### src/rtl/seg7_pkg.sv
// Shared definitions for seven-segment stream blocks: segment patterns,
// compact character codes, decoder FSM states and the expected message frame.
package seg7_pkg;

  // Segment patterns as seen on the pins, {dp,a,b,c,d,e,f,g}
  localparam logic [7:0] SEG_BLANK = 8'h00;
  localparam logic [7:0] SEG_DP    = 8'h80;
  localparam logic [7:0] SEG_S     = 8'h5B;
  localparam logic [7:0] SEG_E     = 8'h4F;
  localparam logic [7:0] SEG_N     = 8'h15;
  localparam logic [7:0] SEG_O     = 8'h7E;
  localparam logic [7:0] SEG_L     = 8'h0E;
  localparam logic [7:0] SEG_G     = 8'h5F;
  localparam logic [7:0] SEG_U     = 8'h3E;

  // Compact character codes
  localparam logic [3:0] CHAR_BLANK = 4'h0;
  localparam logic [3:0] CHAR_DP    = 4'h1;
  localparam logic [3:0] CHAR_S     = 4'h2;
  localparam logic [3:0] CHAR_E     = 4'h3;
  localparam logic [3:0] CHAR_N     = 4'h4;
  localparam logic [3:0] CHAR_O     = 4'h5;
  localparam logic [3:0] CHAR_L     = 4'h6;
  localparam logic [3:0] CHAR_G     = 4'h7;
  localparam logic [3:0] CHAR_U     = 4'h8;
  localparam logic [3:0] CHAR_UNK   = 4'hF;

  typedef enum logic {HUNT, TRACK} state_e;

  localparam int unsigned MSG_LEN  = 14;
  localparam logic [3:0]  POS_LAST = 4'(MSG_LEN - 1);

  // Expected character at each frame position: "dp S E n O L G U L G O n U L"
  function automatic logic [3:0] exp_char(input logic [3:0] pos);
    logic [3:0] c;
    case (pos)
      4'd0:    c = CHAR_DP;
      4'd1:    c = CHAR_S;
      4'd2:    c = CHAR_E;
      4'd3:    c = CHAR_N;
      4'd4:    c = CHAR_O;
      4'd5:    c = CHAR_L;
      4'd6:    c = CHAR_G;
      4'd7:    c = CHAR_U;
      4'd8:    c = CHAR_L;
      4'd9:    c = CHAR_G;
      4'd10:   c = CHAR_O;
      4'd11:   c = CHAR_N;
      4'd12:   c = CHAR_U;
      4'd13:   c = CHAR_L;
      default: c = CHAR_UNK;
    endcase
    return c;
  endfunction

endpackage

### src/rtl/seg7_char_lut.sv
// Combinational segment-pattern to character-code lookup. Exact match only;
// anything unrecognised maps to CHAR_UNK.
module seg7_char_lut
  import seg7_pkg::*;
(
  input  logic [7:0] seg,
  output logic [3:0] code
);

  // Pattern decode
  always_comb begin
    code = CHAR_UNK;
    case (seg)
      SEG_BLANK: code = CHAR_BLANK;
      SEG_DP:    code = CHAR_DP;
      SEG_S:     code = CHAR_S;
      SEG_E:     code = CHAR_E;
      SEG_N:     code = CHAR_N;
      SEG_O:     code = CHAR_O;
      SEG_L:     code = CHAR_L;
      SEG_G:     code = CHAR_G;
      SEG_U:     code = CHAR_U;
      default:   code = CHAR_UNK;
    endcase
  end

endmodule

### src/rtl/seg7_stream_decoder.sv
// Seven-segment stream decoder: decodes sampled segment patterns, tracks the
// 14-symbol message frame, reports lock, frame completion and error count.
// Optional SEG_SYNC_EN: 2-flop input synchronizer (adds 2 cycles of latency).
module seg7_stream_decoder
  import seg7_pkg::*;
#(
  parameter int unsigned ERR_W       = 8,
  parameter int unsigned LOCK_FRAMES = 1
) (
  input  logic             clk,
  input  logic             rst_n,
  input  logic [7:0]       seg_in,
  input  logic             seg_valid,
  output logic [3:0]       char_out,
  output logic             char_valid,
  output logic             locked,
  output logic             frame_done,
  output logic [ERR_W-1:0] err_cnt
);

  localparam logic [1:0] LockTgt = 2'(LOCK_FRAMES);

  logic [7:0] smp_seg;
  logic       smp_valid;

`ifdef SEG_SYNC_EN
  logic [7:0] seg_s1_q, seg_s2_q;
  logic       valid_s1_q, valid_s2_q;

  // Two-flop synchronizer on pattern and strobe together
  always_ff @(posedge clk or negedge rst_n) begin
    if (!rst_n) begin
      seg_s1_q   <= '0;
      seg_s2_q   <= '0;
      valid_s1_q <= 1'b0;
      valid_s2_q <= 1'b0;
    end else begin
      seg_s1_q   <= seg_in;
      seg_s2_q   <= seg_s1_q;
      valid_s1_q <= seg_valid;
      valid_s2_q <= valid_s1_q;
    end
  end

  assign smp_seg   = seg_s2_q;
  assign smp_valid = valid_s2_q;
`else
  assign smp_seg   = seg_in;
  assign smp_valid = seg_valid;
`endif

  logic [3:0] code;

  seg7_char_lut u_lut (
    .seg  (smp_seg),
    .code (code)
  );

  state_e           state_q, state_d;
  logic [3:0]       pos_q, pos_d;
  logic [1:0]       frames_q, frames_d;
  logic [ERR_W-1:0] err_q, err_d;
  logic [3:0]       char_q, char_d;
  logic             char_valid_q, char_valid_d;
  logic             locked_q, locked_d;
  logic             frame_done_q, frame_done_d;
  logic [1:0]       frames_inc;

  // Frame counter saturates at the lock threshold
  assign frames_inc = (frames_q >= LockTgt) ? LockTgt : frames_q + 2'd1;

  // Next-state: decode result drives the frame tracker
  always_comb begin
    state_d      = state_q;
    pos_d        = pos_q;
    frames_d     = frames_q;
    err_d        = err_q;
    char_d       = char_q;
    locked_d     = locked_q;
    char_valid_d = 1'b0;
    frame_done_d = 1'b0;
    if (smp_valid) begin
      char_d       = code;
      char_valid_d = 1'b1;
      case (state_q)
        HUNT: begin
          if (code == CHAR_DP) begin
            state_d = TRACK;
            pos_d   = 4'd1;
          end else if (code == CHAR_UNK && err_q != '1) begin
            err_d = err_q + ERR_W'(1);
          end
        end
        TRACK: begin
          if (code == exp_char(pos_q)) begin
            if (pos_q == POS_LAST) begin
              frame_done_d = 1'b1;
              pos_d        = 4'd0;
              frames_d     = frames_inc;
              if (frames_inc >= LockTgt) locked_d = 1'b1;
            end else begin
              pos_d = pos_q + 4'd1;
            end
          end else begin
            if (err_q != '1) err_d = err_q + ERR_W'(1);
            locked_d = 1'b0;
            frames_d = 2'd0;
            // A stray dp is treated as the start of a new frame
            if (code == CHAR_DP) begin
              pos_d = 4'd1;
            end else begin
              state_d = HUNT;
              pos_d   = 4'd0;
            end
          end
        end
        default: begin
          state_d = HUNT;
          pos_d   = 4'd0;
        end
      endcase
    end
  end

  // State and output registers
  always_ff @(posedge clk or negedge rst_n) begin
    if (!rst_n) begin
      state_q      <= HUNT;
      pos_q        <= 4'd0;
      frames_q     <= 2'd0;
      err_q        <= '0;
      char_q       <= 4'd0;
      char_valid_q <= 1'b0;
      locked_q     <= 1'b0;
      frame_done_q <= 1'b0;
    end else begin
      state_q      <= state_d;
      pos_q        <= pos_d;
      frames_q     <= frames_d;
      err_q        <= err_d;
      char_q       <= char_d;
      char_valid_q <= char_valid_d;
      locked_q     <= locked_d;
      frame_done_q <= frame_done_d;
    end
  end

  assign char_out   = char_q;
  assign char_valid = char_valid_q;
  assign locked     = locked_q;
  assign frame_done = frame_done_q;
  assign err_cnt    = err_q;

endmodule

### config.mk
export PLATFORM = ihp-sg13g2
export DESIGN_NAME = seg7_stream_decoder
export DESIGN_NICKNAME = d
export VERILOG_FILES = /design/src/rtl/seg7_pkg.sv /design/src/rtl/seg7_char_lut.sv /design/src/rtl/seg7_stream_decoder.sv
export SDC_FILE = /design/constraint.sdc
export NUM_CORES = 1
export LEC_CHECK = 0
export BUFFER_PORTS_ARGS = -buffer_cell sg13g2_buf_2
export CAP_MARGIN = 20
export CORE_MARGIN = 18
export CORE_UTILIZATION = 59
export DETAILED_ROUTE_END_ITERATION = 10
export PLACE_DENSITY = 0.87
export SYNTH_ARGS = -nofsm -noshare
export SYNTH_HDL_FRONTEND = slang
export SYNTH_SLANG_ARGS = --single-unit
### constraint.sdc
create_clock -name clk -period 2.07 [get_ports clk]
set_clock_uncertainty 0.1 [all_clocks]
set_input_delay 0.3105 -clock clk [delete_from_list [all_inputs] [get_ports clk]]
set_output_delay 0.3105 -clock clk [all_outputs]
set_load 0.03 [all_outputs]
## Yosys cells after proc, flatten, opt, wreduce, memory -nomap -nowiden

Memory sizes are Yosys's and may differ from the RTL's.
Index checks and enable logic that the tools add are counted.

| storage, ports and cells | value |
|---|---|
| memories kept | 1 |
| bits in read-only memories | 64 |
| input bits | 11 |
| output and inout bits | 15 |
| flip-flop bits (word level) | 22 |
| logic and storage cells | 68 |

Memories:

| memory | depth | bits a word | rd ports | clocked after Yosys merged registers in | write ports | line | RTL |
|---|---|---|---|---|---|---|---|
| (name not given) | 16 | 4 | 1 | 0 | 0 | seg7_pkg.sv:36 | `case (pos)` |

| cells by class | value |
|---|---|
| add/sub/neg operators | 3 |
| equal/unequal tests | 20 |
| bitwise operators | 1 |
| muxes and demuxes | 27 |
| magnitude comparators | 2 |
| reduce and logical (&&, ||, !) cells | 6 |

Operators with widths:

| kind | count |
|---|---|
| $pmux 4 s9 | 1 |
| $eq 8x7->1 const B | 4 |
| $mux 8 | 4 |
| $mux 4 | 5 |
| $pmux 8 s2 | 1 |
| $mux 1 | 11 |
| $add 8x1->8 const B | 1 |
| $eq 4x4->1 const B | 2 |
| $eq 8x4->1 const B | 1 |
| $eq 8x5->1 const B | 1 |
| $eq 8x6->1 const B | 1 |
| $eq 8x8->1 const B | 1 |
| $logic_not 8->1 | 1 |
| $ne 2x2->1 const B | 4 |
| $ne 8x8->1 const B | 1 |
| $pmux 4 s2 | 1 |
| $mux 2 | 3 |
| $ne 2x1->1 const B | 3 |
| $reduce_and 5->1 | 1 |
| $add 4x1->4 const B | 1 |
| $eq 4x1->1 const B | 1 |
| $eq 4x4->1 | 1 |
| $ge 2x1->1 const B | 2 |
| $reduce_and 4->1 | 1 |
| other kinds (6) | 6 |

## Logic depth before layout (Yosys ltp)

Gate-level depths: netlist of run 1.

| depth | value |
|---|---|
| word-level depth | 7 |
| gate-level depth with buffers | 9 |
| depth with buffers taken out | 7 |

## By module

Synthesis of run 1 repeated with hierarchy kept, for this count alone.

| unflattened totals | value |
|---|---|
| cell total of the unflattened synthesis | 208 |
| area, all modules | 2922.8 µm² |

Modules (own cells, without submodules):

| module | cells each | area each (µm²) | seq. area each (µm²) | instances |
|---|---|---|---|---|
| seg7_stream_decoder | 178 | 2614.4 | 979.8 | 1 |
| seg7_char_lut | 30 | 308.4 | 0.0 | 1 |

## Worst setup path after synthesis of run 1

No wires, ideal clock.

| timing | value |
|---|---|
| path type | in2reg |
| from | input seg_in[1] |
| to | register err_q[2] (netlist: err_cnt[2]) |
| stages | 9 |
| path buffers | 2 |
| slack | 0.410 ns |
| data arrival time | 1.426 ns |
| setup time | 0.134 ns |
| data required time | 1.836 ns |
| cell sequence | and2_2 > buf_8 > nand4_1 > a21oi_1 > mux2_1 > a221oi_1 > buf_2 > or4_1 > nand4_1 |

| between the ends | value |
|---|---|
| longest elaborated chain between the ends | 6 |
| elaborated cells between the ends (all ways) | 18 |
| those cells by class | eq/ne (14); mux (1); reduce/logical (3) |

RTL lines:

| item | line | RTL |
|---|---|---|
| from (decl) | seg7_stream_decoder.sv:12 | `input logic [7:0] seg_in,` |
| $eq 8x6->1 (tied with other cells) | seg7_char_lut.sv:13 | `case (seg)` |
| $pmux 4 s9 * | seg7_char_lut.sv:13 |  |
| $eq 4x4->1 | seg7_stream_decoder.sv:90 | `end else if (code == CHAR_UNK && err_q != '1) begin` |
| $logic_and 1x1->1 | seg7_stream_decoder.sv:90 |  |
| $ne 2x2->1 (no line) | n/a |  |
| $reduce_and 5->1 (no line) * | n/a |  |
| to (signal assigned) | seg7_stream_decoder.sv:140 | `err_q <= err_d;` |
| to (decl) | seg7_stream_decoder.sv:62 | `logic [ERR_W-1:0] err_q, err_d;` |

Every way passes the cells marked *; elsewhere a longest branch is shown, timed or not.
A chain may end at the register's enable or synchronous reset.

## Final worst setup path of run 1

| timing | value |
|---|---|
| from | input seg_in[0] |
| to | register err_q[6] (netlist: err_cnt[6]) |

The elaborated chain is that of the path after synthesis.

==> results.cfg, run 1 <==
[worst_setup_path]
reg2reg_from = pos_q[0]$_DFFE_PN0P_
cp.arrival_ps = 1740
rr_worst_depth = 10
worst-path-stages = 10
slowest_stage = a221oi_1
cpPeakStageDelay_ps = 200
path_buf_inv = 3
r2r_slack_ps = 300
cp.required_ps = 2030
startpoint = seg_in[0]
setup.worst_path.start_class = input port
critical_path.cell_chain = buf_2 > nor2_2 > nand4_1 > a21oi_1 > mux2_1 > a221oi_1 > buf_1 > buf_1 > or4_1 > nand4_1
path_delay_family = simple AND/OR/NAND/NOR gates
cp-endpoint = err_cnt[6]$_DFFE_PN0P_
path_class = in2reg
crit_fanout = 8
cp-end-kind = register
r2r-end = err_cnt[6]$_DFFE_PN0P_

[synthesis]
synth_fp_nets = 249
synth_compound_area_frac = 0.1239
synthDistinctLibCells = 33
ys_ff_latch = 20
ys.flop_type = dfrbpq_1
yosys_warnings = 1
post_synth_mux_area_share = 0.04036
synth_xor_area_frac = 0.009096
avgSynthCellArea_um2 = 13.41
synth_simple_gate_area_frac = 0.4383
syn-instance-count = 238
syn_area_um2 = 3192
synth_comb_area_leader = simple AND/OR/NAND/NOR gates
seq_area_frac_synth = 0.3070

[clocking]
post-cts-setup-buffer-count = 0
cts_tree = done
cts.sinks = 20
clockRootBuffer = buf_4
ctsResizeCount = 0
clk_latency_ps = 190
cts_max_path_buffers = 2
clk_pin_slew_ps = 40
cts_made_buffers = 5
holdBufCountCts = 0
htreeDepth = 2

[cells_and_area]
drive_above_1_share = 0.1571
area_delta_synth_final_pct = 10.63
nets = 293
diodes = 0
utilization = 0.6738
stdcell_area_um2 = 3531
mostFrequentLayoutCells = nand2_1 (28), buf_2 (28), buf_1 (27), nand4_1 (21), dfrbpq_1 (20)

[power]
leakage_nw = 118.5
power_mw = 1.248
peakVddDrop_v = 0.005006
p_per_area_nw_per_um2 = 353.4

[global_routing]
grt_start_max_net_pins = 9
antenna_found_initial = 0
grt-ovfl-total = 0
grt_pass1_wl_um = 10480
grtUsageTotal = 0.07421
grt_pass1_vias = 1818

[place]
io_buffers = 25
placed_area_um2 = 3458
gp_congestion = 0.4848
pre_cts_ws_ps = 117.0
place_hpwl_um = 4801

[timing]
max_freq_mhz = 562.6
finalSetupViolCount = 0
worst_pin_slew_ps = 319.1
period_needed_ps = 1777
fin_crit_sh = 0.8586
hold_viol_final = 0
finalWorstSetupSlack_ps = 292.7
tns_ps = 0
rsz0062_at_grt = no
max_slew_margin = 0.8727
fanout_violations = 0
drv_slew = 0

[die]
start_util = 0.6091
die_y_um = 109.6
design.die.area_um2 = 12000
dieWidth_um = 109.6
rows = 19
num_io_pins = 26
core_area_um2 = 5240
well_tap_count = 0

[route]
drt-initial-drc-count = 133
vias = 1852
drc = 0
via_per_inst = 6.614
wirelength_um = 6193
wire_per_inst_um = 22.12
final_antenna_net_count = 0
first_pass_iters = 4

[status]
outcome = complete, no violations

[job]
drv_cap = 0

[worst_hold_path]
hold_path.class = in2reg
hold_depth = 1
==> worst min-delay path by stage <==
stage                                  from                       to  slack [ps]
global placement     err_cnt[7]$_DFFE_PN0P_   err_cnt[7]$_DFFE_PN0P_         190
global route                      seg_valid     char_valid$_DFF_PN0_         120
floorplan                         seg_valid     char_valid$_DFF_PN0_         240
CTS                               seg_valid     char_valid$_DFF_PN0_         130
finish                            seg_valid     char_valid$_DFF_PN0_         130
detailed placement  char_out[1]$_DFFE_PN0P_  char_out[1]$_DFFE_PN0P_         190
==> synth_stat cells (3+ instances only) <==
cell,count,area [um^2]
or3_1,4,50.80
nor3_1,6,54.43
buf_1,8,58.06
nand3_1,8,72.58
nor4_1,19,206.8
dfrbpq_1,20,979.8
or4_1,9,130.6
a221oi_1,8,116.1
a21oi_1,6,54.43
nand2_1,28,203.2
inv_1,14,76.20
or2_1,8,72.58
mux2_1,6,108.9
and2_1,11,99.79
and4_1,3,43.55
nand2b_1,3,27.22
buf_2,7,63.50
a21o_1,3,38.10
nor2b_1,5,45.36
nor2_2,3,32.66
o21ai_1,15,136.1
nand4_1,21,228.6
nor2_1,8,58.06
==> per-stage QoR <==
step,hold slack [ps],cells
after detailed placement,189.9,275
after global routing,118.5,280
after CTS,127.1,280
final,130.6,280
after floorplan,242.7,238
after global placement,187.1,275
==> cell families after synthesis <==
kind of cell / count (synthesis)
flip-flops: 20
buffers and inverters: 32
AO/OA/AOI/OAI: 36
AND/OR/NAND/NOR: 141
XOR/XNOR: 2
multiplexers: 7
==> flip-flops by register name, indices dropped and copies added (netlist names) <==
register    flops
char_out        4
char_valid      1
err_cnt         8
frame_done      1
frames_q        1
pos_q           4
state_q         1
==> report_power, final <==
group / internal [mW] / switching, mW / total, mW
clock: 0.0888 / 0.0877 / 0.177
combinational: 0.168 / 0.267 / 0.435
sequential: 0.593 / 0.0428 / 0.636
==> routing by layer <==
layer / routed length (um) / part of all wire / global-route usage
Metal2: 3308 / 0.53 / 0.1990
Metal3: 2620 / 0.42 / 0.1070
Metal4: 265 / 0.043 / 0.003597
Metal5: 0 / 0 / 0
==> area by class of cell <==
class	count	area, um^2
multi-input combinational	186	1952
inverter	14	76.20
clock buffer	5	72.58
fill	296	1709
sequential	20	979.8
timing repair buffer	55	450.0
No activity file was read; power rests on OpenSTA's default activity.
==> inputs of run 2 (changes only) <==
CTS_CLUSTER_DIAMETER = 80   (was not set)
PLACE_DENSITY = 0.82   (was 0.87)
==> results.cfg, run 2 (synthesized netlist as in run 1, its figures left out) <==
[place]
dp.cells = 275
io_buffers = 25
place_hpwl_um = 4850
gp_congestion = 0.4832

[clocking]
clk_latency_ps = 190
ctsResizeCount = 0
cts_max_path_buffers = 2
holdBufCountCts = 0
htreeDepth = 2
post-cts-setup-buffer-count = 0
cts.sinks = 20
cts_made_buffers = 5
clk_pin_slew_ps = 40
clockRootBuffer = buf_4
cts_tree = done

[global_routing]
grt_start_max_net_pins = 9
grtUsageTotal = 0.07224
grt_pass1_wl_um = 10070
antenna_found_initial = 0
grt_pass1_vias = 1779
grt-ovfl-total = 0

[die]
core_area_um2 = 5240
design.die.area_um2 = 12000
die_y_um = 109.6
num_io_pins = 26
rows = 19
well_tap_count = 0
dieWidth_um = 109.6
start_util = 0.6091

[cells_and_area]
fin_cells = 280
drive_above_1_share = 0.1607
final_common_cell = buf_2
diodes = 0
area_delta_synth_final_pct = 10.69
mostFrequentLayoutCells = buf_2 (29), nand2_1 (28), buf_1 (26), nand4_1 (21), dfrbpq_1 (20)
fill_cells = 294
largest_reg_flops = 8
nets = 293
utilization = 0.6742

[worst_setup_path]
critical_path.cell_chain = buf_2 > nor4_1 > nand3_1 > a21oi_1 > mux2_1 > a221oi_1 > buf_1 > buf_1 > a221oi_1 > nand4_1
rr_worst_depth = 10
crit_fanout = 8
cp.required_ps = 2040
setup.worst_path.start_class = input port
r2r_slack_ps = 350
cpPeakStageDelay_ps = 280
slowest_stage = a221oi_1
cp.arrival_ps = 1770
cp-end-kind = register
path_class = in2reg

[worst_hold_path]
hold_depth = 1
hold_path.class = in2reg

[power]
power_mw = 1.238
intPower_mw = 0.8505
p_seq_frac = 0.513
leakage_nw = 118.6
p_per_area_nw_per_um2 = 350.6
p_sw_mw = 0.3878
switching_share = 0.3132
clkPwrFrac = 0.141
power.share.combinational = 0.347
peakVddDrop_v = 0.004171

[route]
wirelength_um = 6144
first_pass_iters = 4
drt-initial-drc-count = 147
vias = 1889
final_antenna_net_count = 0
via_per_inst = 6.746
drc = 0
wire_per_inst_um = 21.94

[timing]
max_slew_margin = 0.8876
fanout_violations = 0
tns_ps = 0
period_needed_ps = 1794
fin_crit_sh = 0.8665
drv_slew = 0
rsz0062_at_grt = no
max_freq_mhz = 557.5
finalSetupViolCount = 0
worst_pin_slew_ps = 281.9
hold_viol_final = 0

[job]
drv_cap = 0

[status]
outcome = complete, no violations
## run 2: cell count changes in the layout (fill, tap and decap cells not counted)
cell	change
buf_1	-1
buf_2	+1
## run 2: cell type report
cell class / count / area (um^2) / area share
clock buffer: 5 / 72.58 / 0.02054
timing repair buffer: 55 / 451.8 / 0.1279
multi-input combinational: 186 / 1952 / 0.5526
sequential: 20 / 979.8 / 0.2773
inverter: 14 / 76.20 / 0.02157
## run 2: worst max-delay path: cells and delay by family
kind / cells / cell delay, ps
muxes: 1 / 190
and+or+nand+nor: 3 / 360
AOI/OAI and AO/OA: 3 / 480
buffers and inverters: 3 / 430
## run 2: path summary, 6_finish.rpt
path / start / to
worst max-delay path: seg_in[5] / err_cnt[3]$_DFFE_PN0P_
worst min-delay path: seg_valid / char_valid$_DFF_PN0_
worst max register to register: pos_q[2]$_DFFE_PN0P_ / err_cnt[3]$_DFFE_PN0P_
worst min register to register: char_out[1]$_DFFE_PN0P_ / char_out[1]$_DFFE_PN0P_
max in group asynchronous: rst_n / frame_done$_DFF_PN0_
min in group asynchronous: rst_n / char_out[0]$_DFFE_PN0P_
## run 2: through the flow
step / worst slack (ps) / cell area [um^2] / hold WS, ps
after floorplan: 409.7 / 3192 / 242.7
after detailed placement: 66.04 / 3460 / 193.7
after global routing: 152.5 / 3533 / 150.8
after global placement: 126.6 / 3460 / 186.1
final: 276.3 / 3533 / 156.1
after CTS: 270.5 / 3533 / 151.2
## run 2: per-layer routing
metal	routed length, um	share of wire	up-vias	GRT usage
Metal2	3067	0.50	820	0.1851
Metal1	-	-	980	-
Metal5	0	0	-	0
Metal4	362	0.059	0	0.001998
Metal3	2713	0.44	89	0.1117
## run 2: power by group through the flow
stage	registers [mW]	logic [mW]	clock network, mW
global route	0.640	0.467	0.197
global placement	0.638	0.422	0
finish	0.635	0.430	0.174
detailed placement	0.639	0.427	0
CTS	0.634	0.428	0.181
floorplan	0.707	0.229	0
==> inputs of run 3 (changes only) <==
CELL_PAD_IN_SITES_DETAIL_PLACEMENT = 0   (was not set)
CELL_PAD_IN_SITES_GLOBAL_PLACEMENT = 1   (was not set)
CORE_UTILIZATION = 45   (was 59)
PLACE_DENSITY = not set   (was 0.82)
PLACE_DENSITY_LB_ADDON = 0.1   (was not set)
==> results.cfg, run 3 (synthesized netlist as in run 1, its figures left out) <==
[status]
outcome = complete, no violations

[clocking]
cts.sinks = 20
post-cts-setup-buffer-count = 0
clk_latency_ps = 190
ctsResizeCount = 0
cts_made_buffers = 5
cts_max_path_buffers = 2
htreeDepth = 2
clk_pin_slew_ps = 40
cts_tree = done
holdBufCountCts = 0
clockRootBuffer = buf_4

[cells_and_area]
area_delta_synth_final_pct = 10.46
final_common_cell = buf_2
diodes = 0
largest_reg_flops = 8
drive_above_1_share = 0.1613
fill_cells = 432
utilization = 0.5076
nets = 292
stdcell_area_um2 = 3525
mostFrequentLayoutCells = buf_2 (29), nand2_1 (28), buf_1 (25), nand4_1 (21), dfrbpq_1 (20)
fin_cells = 279

[route]
wire_per_inst_um = 22.87
drc = 0
first_pass_iters = 4
vias = 1835
final_antenna_net_count = 0
wirelength_um = 6380
via_per_inst = 6.577
drt-initial-drc-count = 87

[global_routing]
grtUsageTotal = 0.06512
grt_pass1_wl_um = 10740
antenna_found_initial = 0
grt_pass1_vias = 1857
grt_start_max_net_pins = 9
grt-ovfl-total = 0

[power]
peakVddDrop_v = 0.002068
p_sw_mw = 0.3836
p_per_area_nw_per_um2 = 350.1
power.share.combinational = 0.347
intPower_mw = 0.8503
leakage_nw = 223.2
switching_share = 0.3108
p_seq_frac = 0.513
clkPwrFrac = 0.139

[place]
place_hpwl_um = 4996
placed_area_um2 = 3453
dp.cells = 274
io_buffers = 25
pre_cts_ws_ps = 120.2
gp_congestion = 0.4857

[die]
core_area_um2 = 6946
die_y_um = 120.2
start_util = 0.4595
num_io_pins = 26
rows = 22
well_tap_count = 0
design.die.area_um2 = 14450
dieWidth_um = 120.2

[timing]
worst_pin_slew_ps = 266.1
finalWorstSetupSlack_ps = 331.8
tns_ps = 0
drv_slew = 0
fanout_violations = 0
fin_crit_sh = 0.8397
max_slew_margin = 0.8939
finalSetupViolCount = 0
period_needed_ps = 1738
hold_viol_final = 0
rsz0062_at_grt = no
max_freq_mhz = 575.3

[worst_setup_path]
crit_fanout = 8
r2r_slack_ps = 400
cp.arrival_ps = 1700
setup.worst_path.start_class = input port
cpPeakStageDelay_ps = 200
cp.required_ps = 2030
slowest_stage = mux2_1
critical_path.cell_chain = buf_2 > and2_2 > nand4_1 > a21oi_1 > mux2_1 > a221oi_1 > buf_2 > buf_1 > or4_1 > nand4_1
cp-end-kind = register
path_class = in2reg

[worst_hold_path]
hold_path.class = in2reg

[job]
drv_cap = 0
run 3: changes by cell type in the layout (fill, tap and decap cells not counted):
cell and change:
buf_1 -1
run 3: final timing paths:
check                                             start                       to  cells past startpoint
worst max-delay path                          seg_in[1]   err_cnt[5]$_DFFE_PN0P_                     10
worst min-delay path                          seg_valid     char_valid$_DFF_PN0_                      1
worst max register to register     pos_q[0]$_DFFE_PN0P_   err_cnt[5]$_DFFE_PN0P_                      9
worst min register to register  char_out[1]$_DFFE_PN0P_  char_out[1]$_DFFE_PN0P_                      2
max in group asynchronous                         rst_n  char_out[1]$_DFFE_PN0P_                      2
min in group asynchronous                         rst_n   err_cnt[4]$_DFFE_PN0P_                      1
run 3: area by class of cell:
class	count	area, um^2	area share
multi-input combinational	186	1952	0.5538
sequential	20	979.8	0.2779
timing repair buffer	54	444.5	0.1261
inverter	14	76.20	0.02162
clock buffer	5	72.58	0.02059
run 3: layer usage:
layer / share of wire / GRT usage / wire, um
Metal5: 0 / 0 / 0
Metal4: 0.021 / 0.0006647 / 132
Metal3: 0.44 / 0.1037 / 2832
Metal2: 0.54 / 0.1632 / 3416
run 3: metrics by stage:
stage / power, mW / hold WS [ps]
floorplan: 0.9360 / 242.7
global placement: 1.067 / 187.0
detailed placement: 1.066 / 192.1
CTS: 1.241 / 164.5
global route: 1.311 / 164.5
finish: 1.234 / 171.6
run 3: worst max-delay path, delay by kind of cell:
family | cells | cell delay (ps)
and+or+nand+nor | 4 | 520
AOI/OAI and AO/OA | 2 | 300
muxes | 1 | 200
buffers and inverters | 3 | 380
run 3: power by group through the flow:
stage	combinational (mW)	clock [mW]	sequential, mW
after floorplan	0.229	0	0.707
after global placement	0.428	0	0.638
after detailed placement	0.427	0	0.639
after CTS	0.430	0.179	0.633
after global routing	0.472	0.198	0.641
final	0.429	0.172	0.634
